$ cat src/rtl/ex_operand_b_stage.sv
// EX-stage ALU operand-B select: forwarding mux, immediate extension and ID/EX capture register.
// Optional stall counter output enabled by defining EX_OPB_STALL_CNT_EN.
module ex_operand_b_stage #(
   parameter int DATA_W  = 32,
   parameter int IMM_W   = 16,
   parameter int NUM_FWD = 2,
   parameter int SEL_W   = 3
) (
   input  logic                      Clk,
   input  logic                      Reset,
   input  logic                      Valid_ID,
   input  logic [DATA_W-1:0]         Read_Data_B_ID,
   input  logic [NUM_FWD*DATA_W-1:0] Fwd_Data_ID,
   input  logic [SEL_W-1:0]          Fwd_Sel_ID,
   input  logic [IMM_W-1:0]          Imm_ID,
   input  logic [1:0]                ALUSrc_Mode_ID,
   input  logic                      Stall,
   input  logic                      Flush,
   output logic [DATA_W-1:0]         ALU_Data_2_EX,
   output logic [DATA_W-1:0]         Store_Data_EX,
`ifdef EX_OPB_STALL_CNT_EN
   output logic [15:0]               Stall_Count_EX,
`endif
   output logic                      Valid_EX
);

   localparam int EXT_W = DATA_W - IMM_W;

   logic [DATA_W-1:0] w_fwd_b;
   logic [DATA_W-1:0] w_op_b;
   logic [DATA_W-1:0] r_alu_b;
   logic [DATA_W-1:0] r_store;
   logic              r_valid;

   // Out-of-range selects fall back to the register file so the mux never yields X.
   always_comb begin
      w_fwd_b = Read_Data_B_ID;
      for (int k = 0; k < NUM_FWD; k++) begin
         if (Fwd_Sel_ID == SEL_W'(k + 1)) begin
            w_fwd_b = Fwd_Data_ID[k*DATA_W +: DATA_W];
         end
      end
   end

   always_comb begin
      w_op_b = w_fwd_b;
      case (ALUSrc_Mode_ID)
         2'b01:   w_op_b = {{EXT_W{Imm_ID[IMM_W-1]}}, Imm_ID};
         2'b10:   w_op_b = {{EXT_W{1'b0}}, Imm_ID};
         2'b11:   w_op_b = {Imm_ID, {EXT_W{1'b0}}};
         default: w_op_b = w_fwd_b;
      endcase
   end

   // Flush outranks Stall; a bubble still captures its data fields.
   always_ff @(posedge Clk or posedge Reset) begin
      if (Reset) begin
         r_alu_b <= '0;
         r_store <= '0;
         r_valid <= 1'b0;
      end else if (Flush) begin
         r_alu_b <= '0;
         r_store <= '0;
         r_valid <= 1'b0;
      end else if (!Stall) begin
         r_alu_b <= w_op_b;
         r_store <= w_fwd_b;
         r_valid <= Valid_ID;
      end
   end

   assign ALU_Data_2_EX = r_alu_b;
   assign Store_Data_EX = r_store;
   assign Valid_EX      = r_valid;

`ifdef EX_OPB_STALL_CNT_EN
   logic [15:0] r_stall_cnt;

   // Saturating count of held cycles; a flushed edge is not a stall.
   always_ff @(posedge Clk or posedge Reset) begin
      if (Reset) begin
         r_stall_cnt <= '0;
      end else if (Stall && !Flush && (r_stall_cnt != 16'hFFFF)) begin
         r_stall_cnt <= r_stall_cnt + 16'd1;
      end
   end

   assign Stall_Count_EX = r_stall_cnt;
`endif

endmodule
$ cat config.mk
export PLATFORM = ihp-sg13g2
export DESIGN_NAME = ex_operand_b_stage
export DESIGN_NICKNAME = d
export VERILOG_FILES = /design/src/rtl/ex_operand_b_stage.sv
export SDC_FILE = /design/constraint.sdc
export NUM_CORES = 1
export LEC_CHECK = 0
export ABC_AREA = 1
export BUFFER_PORTS_ARGS = -buffer_cell sg13g2_buf_2
export CAP_MARGIN = 10
export CORE_UTILIZATION = 45
export CTS_CLUSTER_SIZE = 4
export DETAILED_ROUTE_END_ITERATION = 7
export MAX_ROUTING_LAYER = Metal4
export PLACE_DENSITY = 0.78
export SYNTH_ARGS = -nofsm -noshare
export SYNTH_HDL_FRONTEND = slang
export SYNTH_SLANG_ARGS = --single-unit
$ cat constraint.sdc
create_clock -name Clk -period 1.56 [get_ports Clk]
set_clock_uncertainty 0.2 [all_clocks]
set_input_delay 0.156 -clock Clk [delete_from_list [all_inputs] [get_ports Clk]]
set_output_delay 0.156 -clock Clk [all_outputs]
set_load 0.02 [all_outputs]
; ---- Word-level counts from Yosys, hierarchy flattened
; Cells that the tools add are included.
[word_totals]
wordCells = 18
ff_bits = 65
inputBits = 122
output_inout_bits = 65
[classes]
muxes = 9
n_eq_ne = 6
[ops]
columns = cell, n
row1 = 32-bit 2-to-1 mux, 6
row2 = 32-bit case mux with 3 select lines, 1
row3 = "2-bit == test, second input constant", 2
row4 = "3-bit by 1-bit == test with 1-bit output, second input constant", 1
row5 = "3-bit by 2-bit == test with 1-bit output, second input constant", 1
row6 = "2-bit by 1-bit == test with 1-bit output, second input constant", 1
row7 = 1-bit 2-to-1 mux, 2
row8 = "2-bit by 1-bit inequality test with 1-bit output, second input constant", 1

; ---- Depth between registers and ports, before layout
; Gate-level depths: netlist of run 1.
[logic_depth]
ltp_word = 6
depth_mapped = 8

; ---- Least setup slack after synthesis of run 1
; Ideal clock, no wire load.
[synth_timing]
kind = input -> register
startpoint = in Fwd_Sel_ID[0]
endpoint = reg r_alu_b[15], in the netlist ALU_Data_2_EX[15]
arrival_time_ns = 0.708
cell_stages = 8
slack_ns = 0.529
setup_ns = 0.123
cell_sequence = inv_2 nor2_2 nand2_2 buf_4 nand2_1 nand3_1 nand3_1 a21oi_1
[synth_via]
elab_chain_len = 6
[synth_rtl]
columns = element, line
row1 = start: declaration, 14  ; input logic [SEL_W-1:0] Fwd_Sel_ID,
row2 = 3-bit by 1-bit == test with 1-bit output, 39  ; if (Fwd_Sel_ID == SEL_W'(k + 1)) begin
row3 = 32-bit 2-to-1 mux, 39
row4 = 32-bit 2-to-1 mux *, 39
row5 = 32-bit case mux with 3 select lines *, 47  ; case (ALUSrc_Mode_ID)
row6 = 32-bit 2-to-1 mux *, 65  ; end else if (!Stall) begin
row7 = 32-bit 2-to-1 mux *, 61  ; end else if (Flush) begin
row8 = end signal: assignment, 66  ; r_alu_b <= w_op_b;
row9 = end: declaration, 31  ; logic [DATA_W-1:0] r_alu_b;
; Mark *: on every way between the ends. The rest lies on a longest branch, timed or not. The select of a mux whose other input is x is not followed.
; A chain may end at the register's enable or synchronous reset.

; ---- Worst setup path in the final report of run 1
[layout_timing]
startpoint = in Flush
endpoint = reg r_alu_b[4], in the netlist ALU_Data_2_EX[4]
[layout_via]
elab_chain_len = 1
[layout_rtl]
columns = element, line
row1 = start: declaration, 18  ; input logic Flush,
row2 = 2-bit by 1-bit inequality test with 1-bit output (no source line) or 32-bit 2-to-1 mux (tied branches), n/a
; Several ways; a longest one is shown, not always the timed one.

==> results of run 1 <==
[final cells by class]
type	instances	area, um2	area share (%)
Timing Repair Buffer	412	4680	39.7
Sequential cell	65	3180	27.0
Multi-Input combinational cell	347	3050	25.9
Inverter	73	408	3.46
Clock buffer	17	392	3.32
Clock inverter	15	81.6	0.692
[registers in the layout (all words and copies together), names as in the netlist]
name           flops
Valid_EX           1
Store_Data_EX     32
ALU_Data_2_EX     32
[synthesized netlist by cell type]
master / n
inv_4: 1
nand2_1: 66
o21ai_1: 48
dfrbpq_1: 65
nand2b_1: 17
nor3_2: 2
nor2_1: 33
nand4_1: 16
a21oi_1: 48
inv_2: 2
buf_4: 3
inv_1: 70
nand2_2: 1
buf_2: 13
a22oi_1: 16
nand3_1: 98
nor2_2: 2
buf_1: 22
[stage by stage]
step	setup TNS (ns)	hold slack, ns
finish	-0.00960	0.0185
global route	-0.0870	0.0211
CTS	0	0.00307
detailed placement	0	0.0926
global placement	0	0.0895
floorplan	0	0.0615
[critical path, delay by kind of cell]
kind	cells	cell delay [ns]
and+or+nand+nor	3	0.27
buffers and inverters	5	1.16
[power groups by stage]
stage | registers, mW | clock network [mW] | logic [mW]
3_3_place_gp | 2.48 | 0 | 0.642
4_1_cts | 2.46 | 1.32 | 0.895
5_1_grt | 2.47 | 1.41 | 1.01
3_5_place_dp | 2.48 | 0 | 0.661
6_report | 2.46 | 1.32 | 0.944
2_1_floorplan | 2.55 | 0 | 0.259
[path summary, 6_finish.rpt]
check / endpoint / slack [ns]
hold / removal: Store_Data_EX[24] / 0.02
setup / recovery: ALU_Data_2_EX[4] / -0.01
hold reg to reg: Store_Data_EX[21] / 0.10
setup reg to reg: ALU_Data_2_EX[15] / 0.50
max in group asynchronous: Store_Data_EX[27] / 0.44
min in group asynchronous: ALU_Data_2_EX[18] / 0.26
[metal layers]
metal   track usage, %  vias up
Metal1               -     2605
Metal2            36.5     2609
Metal3            19.5      390
Metal4            1.72        0
Metal5               -        -
[logic make-up after synthesis]
group / Yosys count
AOI/OAI and AO/OA: 112
and+or+nand+nor: 235
DFF: 65
buffers and inverters: 111
[repair_timing]
item / CTS / global route
hold buffers: 139 / 1
setup buffers: 0 / 1
endpoints found under the setup margin: 0 / 13
resized for setup: 0 / 14
endpoints found under the hold margin: 69 / 1
==> flow_summary.toml, run 1 <==
[clocking]
cts_made_buffers = 17
clockRootBuffer = "buf_4"
cts_tree = "built"
worstSkewPairLatency_ns = 0.33
cts_buffer_depth = 2
htreeDepth = 4
cts_sinks = 65
clk_pin_slew_ns = 0.03

[critical_path]
end_kind = "register"
arrival_ns = 1.58
rr_startpoint = "ALU_Data_2_EX[15]"
r2r_cells = 3
crit_start = "Flush"
required_ns = 1.57
worstSetupStartpointType = "input pin"
path_cells = "buf_2 -> dlygate4sd3_1 -> nor2_2 -> buf_4 -> buf_2 -> nand4_1 -> dlygate4sd3_1 -> nand2_1"
worstPathMaxFanout = 7
cpMaxStageDelayCell = "dlygate4sd3_1"
crit_path_max_incr_delay_ns = 0.43
critical_path_class = "in2reg"

[drt]
antenna_left = 0
wl_um = 26700
metal2_length_um = 13000
vias = 5604
avgViaCountPerCell = 6.03
routedWlPerCell_um = 28.8
route.detailed.drc = 0
top_layer = "Metal4"
routed-wl-metal3_um = 10900
drt_iter0_markers = 577
dr.pass1.iters = 4
dr_wl_metal4_um = 2750

[floorplan]
die-area_um2 = 25400
rows = 32
die_y_um = 159
coreArea_um2 = 15000
die_x_um = 159
io-pin-count = 187
tapCellCount = 0
initial_core_util_pct = 46.5

[pwr]
pwr-share-comb_pct = 20.0
power_density_nw_per_um2 = 401
power.share.switching_pct = 21.9
peakVddDrop_uv = 14600
p_leak_nw = 320
seqPwrFrac_pct = 52.1
p_int_mw = 3.70
p_clk_share_pct = 28.0
power.total_mw = 4.73
power.switching_mw = 1.04

[timing]
worst_slew_pin_slew_ns = 0.371
fin_crit_ns = 1.57
hold_viol = 0
drv_fanout = 1
setup_viol = 1
relSlewSlack_pct = 85.2
finalCritPeriodShare_pct = 101
fin_ws_ns = -0.00960
fmax_mhz = 637
slew_viol_final = 0

[yosys]
avgSynthCellArea_um2 = 13.3
synth-compound-area-share_pct = 15.0
synth_cell_types = 18
synth_nets = 645
synthesis.area_um2 = 6960
yosys_warnings = 1
yosys_register_bits = 65
synth_mux_area_share_pct = 0
synth_xor_area_share_pct = 0
synth_simple_gate_area_share_pct = 28.8
ys_seq_area_share_pct = 45.8
synth_area_leaders = "dfrbpq_1, nand3_1, nand2_1, a21oi_1, o21ai_1"
synth.largest_area_cell = "dfrbpq_1"
syn_inst = 523
synth_top_area_share_pct = 45.8
synth_comb_area_leader = "simple AND/OR/NAND/NOR gates"

[placed_design]
dp_hpwl_um = 17900
io_buffer_count = 186
gp_congestion = 0.746
place_inst = 756
postPlaceCellArea_um2 = 8980
dp_slack_ns = 0.199

[global_route]
grtUsageTotal_pct = 19.2
grt.overflow.total = 0
grt_pass1_vias = 5407
grt_pass1_wl_um = 39600
grt_max_degree = 17
grt_antenna_before_repair = 0

[layout]
mostFrequentLayoutCells = "buf_2, dlygate4sd3_1, nand3_1"
fillCellCount = 593
final_common_cell = "buf_2"
area_growth_pct = 69.5
nets = 1038
antenna_cells = 0
finish.utilization_pct = 78.8
stdcell_count = 929
drive_gt1_share_pct = 24.7
postLayoutCellArea_um2 = 11800

[outcome]
status = "finished, violations left"
violations = "fanout limit, setup timing"

[worst_hold_path]
min-delay-start = "Fwd_Data_ID[24]"
holdPathStages = 5
hp-class = "in2reg"

[flow_run]
drv_cap = 0
Note: power is estimated with default switching activity, not from simulation.
==> run 2, diff against run 1 <==
--- a/config.mk
+++ b/config.mk
@@ -13,6 +13,8 @@
 export DETAILED_ROUTE_END_ITERATION = 7
 export MAX_ROUTING_LAYER = Metal4
 export PLACE_DENSITY = 0.78
+export RECOVER_POWER = 100
+export REMOVE_ABC_BUFFERS = 1
 export SYNTH_ARGS = -nofsm -noshare
 export SYNTH_HDL_FRONTEND = slang
 export SYNTH_SLANG_ARGS = --single-unit
==> run 2 against run 1 <==
Net effect:
- the flow still finishes with violations (fanout limit, setup timing)
- clock power barely moved
- wire length fell by 7.0%
- setup slack got worse by 0.0070 ns
- clock-buffer cell count did not move
- non-clock buffer count fell by 18
- critical endpoint is now Store_Data_EX[17]
- largest power group unchanged
==> flow_summary.toml, run 2 (same netlist as run 1, synthesis figures left out) <==
[clocking]
cts_tree = "built"
htreeDepth = 4
worstSkewPairLatency_ns = 0.33
cts_sinks = 65
clk_pin_slew_ns = 0.03
clockRootBuffer = "buf_4"
cts_made_buffers = 17
cts_buffer_depth = 2

[floorplan]
initial_core_util_pct = 46.5
coreArea_um2 = 15000
rows = 32
die_x_um = 159
tapCellCount = 0
io-pin-count = 187
die-area_um2 = 25400
die_y_um = 159

[placed_design]
dp_hpwl_um = 17100
gp_congestion = 0.732
io_buffer_count = 186

[drt]
dr.pass1.iters = 5
wl_um = 24800
drt_iter0_markers = 551
antenna_left = 0
avgViaCountPerCell = 5.97
metal2_length_um = 13300
dr_wl_metal4_um = 2310
routedWlPerCell_um = 27.3
routed-wl-metal3_um = 9230
vias = 5437
route.detailed.drc = 0

[pwr]
peakVddDrop_uv = 9240
power.switching_mw = 1.02
seqPwrFrac_pct = 52.6
pwr-share-comb_pct = 19.0
power.total_mw = 4.67
p_leak_nw = 330
p_int_mw = 3.66
power.share.switching_pct = 21.8
p_clk_share_pct = 28.4
power_density_nw_per_um2 = 407

[timing]
relSlewSlack_pct = 84.2
setup_viol = 1
finalCritPeriodShare_pct = 101
fmax_mhz = 634
holdWs_ns = 0.0190
drv_fanout = 1
fin_ws_ns = -0.0166
worst_slew_pin_slew_ns = 0.397
fin_crit_ns = 1.58
rsz0062_at_grt = "yes"
tns_ns = -0.0166
hold_viol = 0
slew_viol_final = 0

[global_route]
grt_pass1_wl_um = 37800
grt.overflow.total = 0
grt_antenna_before_repair = 0
grt_pass1_vias = 5192
grtUsageTotal_pct = 18.0
grt_max_degree = 17

[outcome]
status = "finished, violations left"
violations = "fanout limit, setup timing"

[worst_hold_path]
hp-class = "in2reg"

[layout]
fillCellCount = 625
area_growth_pct = 64.8
drive_gt1_share_pct = 17.6
mostFrequentLayoutCells = "dlygate4sd3_1, buf_2, buf_1"
multi_input_area_um2 = 3050
nets = 1020
regArea_um2 = 3180
antenna_cells = 0
final_common_cell = "dlygate4sd3_1"

[critical_path]
worstSetupStartpointType = "input pin"
required_ns = 1.57
crit_path_max_incr_delay_ns = 0.39
arrival_ns = 1.58
path_common_cell = "nand3_1"
path_cells = "buf_2 -> inv_2 -> nand3_1 -> buf_1 -> nand3_1 -> dlygate4sd3_1 -> nand3_1 -> dlygate4sd3_1 -> o21ai_1"
worstPathMaxFanout = 6
path_delay_family = "buffers and inverters"
end_kind = "register"
cpMaxStageDelayCell = "dlygate4sd3_1"
crit_buf_inv = 5
critical_path_class = "in2reg"

[flow_run]
drv_cap = 0
run 2: cell type report:
type,count,area share (%)
multi-input combinational,347,26.6
inverter,73,3.54
clock inverter,15,0.712
timing repair buffer,394,38.0
clock buffer,17,3.42
sequential,65,27.8
run 2: layer usage:
layer	share of wire, %	GRT usage [%]
Metal5	0	-
Metal4	9.3	1.69
Metal3	37	16.0
Metal2	54	37.0
run 2: timing repair:
| item | CTS | global route |
|---|---|---|
| endpoints found under the hold margin | 65 | 1 |
| resized for setup | 0 | 3 |
| setup buffers | 0 | 0 |
| endpoints found under the setup margin | 0 | 11 |
| hold buffers | 132 | 1 |
run 2: path summary, 6_finish.rpt:
kind / end / depth (start not counted) / from / slack (ns)
worst min-delay path: Store_Data_EX[21] / 5 / Stall / 0.02
min in group asynchronous: ALU_Data_2_EX[28] / 3 / Reset / 0.38
worst max register to register: ALU_Data_2_EX[2] / 3 / ALU_Data_2_EX[2] / 0.46
worst max-delay path: Store_Data_EX[17] / 9 / Fwd_Sel_ID[0] / -0.02
max in group asynchronous: ALU_Data_2_EX[11] / 5 / Reset / 0.23
worst min register to register: Store_Data_EX[17] / 2 / Store_Data_EX[17] / 0.10
run 2: stage by stage:
stage	worst slack (ns)	util, %	instance area [um2]	instances
floorplan	-1.13	-	6640	485
global placement	0.176	59.9	8970	746
detailed placement	0.122	59.9	8970	746
CTS	0.0391	77.4	11600	910
global route	-0.0642	76.6	11500	911
finish	-0.0166	76.6	11500	911
run 2: worst register-to-register path, stage delays in order, from the launching register on:
cell	delay [ns]
dfrbpq_1	0.18
a22oi_1	0.09
nand2_1	0.10
dlygate4sd3_1	0.41
run 2: power by group through the flow:
stage,clock [mW],sequential (mW),combinational (mW)
after floorplan,0,2.55,0.240
after global placement,0,2.47,0.643
after detailed placement,0,2.48,0.660
after CTS,1.33,2.46,0.885
after global routing,1.42,2.47,0.957
final,1.33,2.46,0.887
==> run 3, diff against run 2 <==
--- a/config.mk
+++ b/config.mk
@@ -8,6 +8,7 @@
 export ABC_AREA = 1
 export BUFFER_PORTS_ARGS = -buffer_cell sg13g2_buf_2
 export CAP_MARGIN = 10
+export CORE_MARGIN = 20
 export CORE_UTILIZATION = 45
 export CTS_CLUSTER_SIZE = 4
 export DETAILED_ROUTE_END_ITERATION = 7
@@ -18,3 +19,4 @@
 export SYNTH_ARGS = -nofsm -noshare
 export SYNTH_HDL_FRONTEND = slang
 export SYNTH_SLANG_ARGS = --single-unit
+export TNS_END_PERCENT = 30
==> run 3 against run 2 <==
Net effect:
- the run ends with fanout limit unresolved
- maximum frequency increased by 3.5%
- die area up 6.4%
- register-to-register slack about the same
- clock-buffer cell count stayed put
- setup slack improved by 0.053 ns
- global-route usage decreased by 0.078 points
- design area is 1.6% higher
- non-clock buffer count increased by 17
- critical path type unchanged
- wire length increased by 4.5%
- core utilization is 1.2 points higher
- critical endpoint is now ALU_Data_2_EX[23]
- via count up 1.5%
==> flow_summary.toml, run 3 (same netlist as run 1, synthesis figures left out) <==
[global_route]
use_metal2_pct = 35.0
grt_max_degree = 17
grt_pass1_wl_um = 38500
use_metal4_pct = 1.82
use_metal3_pct = 17.2
grt_busiest_layer = "Metal2"
grt.overflow.total = 0
grt_pass1_vias = 5385
grt_antenna_before_repair = 0
grtUsageTotal_pct = 17.9

[floorplan]
rows = 32
io-pin-count = 187
tapCellCount = 0
die_x_um = 164
initial_core_util_pct = 46.5
coreArea_um2 = 15000
die_y_um = 164
die-area_um2 = 27000

[timing]
worst_slew_pin_slew_ns = 0.372
slew_viol_final = 0
fmax_mhz = 657
hold_viol = 0
fin_crit_ns = 1.52
tns_ns = 0
relSlewSlack_pct = 85.2
finalCritPeriodShare_pct = 97.6
rsz0062_at_grt = "no"
setup_viol = 0
drv_fanout = 1

[placed_design]
dp_hpwl_um = 17400
gp_congestion = 0.717
io_buffer_count = 186

[layout]
mostFrequentLayoutCells = "dlygate4sd3_1, buf_1, buf_2"
antenna_cells = 0
final_common_cell = "dlygate4sd3_1"
regArea_um2 = 3180
fillCellCount = 622
area_growth_pct = 67.5
multi_input_area_um2 = 3050
nets = 1037
drive_gt1_share_pct = 16.5

[drt]
route.detailed.drc = 0
vias = 5521
routedWlPerCell_um = 28.0
wl_um = 26000
avgViaCountPerCell = 5.95
drt_iter0_markers = 474
antenna_left = 0
dr.pass1.iters = 5

[clocking]
htreeDepth = 4
cts_made_buffers = 17
clk_pin_slew_ns = 0.04
cts_buffer_depth = 2
clockRootBuffer = "buf_4"
cts_tree = "built"
worstSkewPairLatency_ns = 0.34
cts_sinks = 65

[critical_path]
end_kind = "register"
worstSetupStartpointType = "input pin"
required_ns = 1.56
worstPathMaxFanout = 8
critical_path_class = "in2reg"
arrival_ns = 1.52

[pwr]
power.total_mw = 4.70
p_leak_nw = 319
peakVddDrop_uv = 12300
power_density_nw_per_um2 = 403

[outcome]
violations = "fanout limit"
status = "finished, violations left"

[flow_run]
drv_cap = 0

[worst_hold_path]
hp-class = "in2reg"
[run 3: changes by cell type in the layout (fill, tap and decap cells not counted)]
cell and delta:
buf_1 +13, buf_4 +1, buf_8 -2, buf_2 -6, dlygate4sd3_1 +10, dlygate4sd2_1 +1
[run 3: path summary, 6_finish.rpt]
path                                   start           endpoint  slack, ns  cells past startpoint
hold reg to reg            Store_Data_EX[19]  Store_Data_EX[19]       0.10                      2
min in group asynchronous              Reset   ALU_Data_2_EX[9]       0.37                      3
max in group asynchronous              Reset  Store_Data_EX[17]       0.23                      5
setup / recovery               Fwd_Sel_ID[2]  ALU_Data_2_EX[23]       0.04                      9
hold / removal             ALUSrc_Mode_ID[0]   ALU_Data_2_EX[3]       0.02                      5
setup reg to reg           ALU_Data_2_EX[31]  ALU_Data_2_EX[31]       0.46                      3
[run 3: final cells by class]
| cell class | instances | area share [%] |
|---|---|---|
| clock buffers | 17 | 3.36 |
| clock inverters | 15 | 0.700 |
| inverters | 73 | 3.49 |
| multi-input cells | 347 | 26.1 |
| flip-flops and latches | 65 | 27.3 |
| repair buffers | 411 | 39.0 |
[run 3: critical path: stages]
cell and delay [ns]:
buf_2 0.08, inv_4 0.04, buf_1 0.20, buf_1 0.24, nand3_1 0.15, nand3_1 0.09, dlygate4sd3_1 0.40, nand3_1 0.07
a21oi_1 0.10
[run 3: timing repair]
item / 4_1_cts / 5_1_grt
gates resized for setup: 0 / 2
hold buffers: 144 / 0
setup buffers: 0 / 2
setup endpoints to repair: 0 / 21
hold endpoints to repair: 66 / 0
[run 3: stage by stage]
stage	setup slack, ns	instances	cell area [um2]	hold WS (ns)	utilization (%)
after global placement	0.150	750	8960	0.0882	59.8
after global routing	0.000232	928	11700	0.00631	77.8
after detailed placement	0.0814	750	8960	0.0912	59.8
after floorplan	-1.13	485	6640	0.0615	-
after CTS	0.0468	926	11800	0.00854	78.7
final	0.0369	928	11700	0.0193	77.8
[run 3: where the power goes]
part	internal, mW	switching [mW]
combinational	0.454	0.451
clock	0.802	0.533
sequential	2.41	0.0466
total	3.67	1.03
[run 3: routing by layer]
layer / wire, um / part of all wire [%]
Metal2: 13400 / 52
Metal3: 10100 / 39
Metal4: 2400 / 9.2
Metal5: 0 / 0
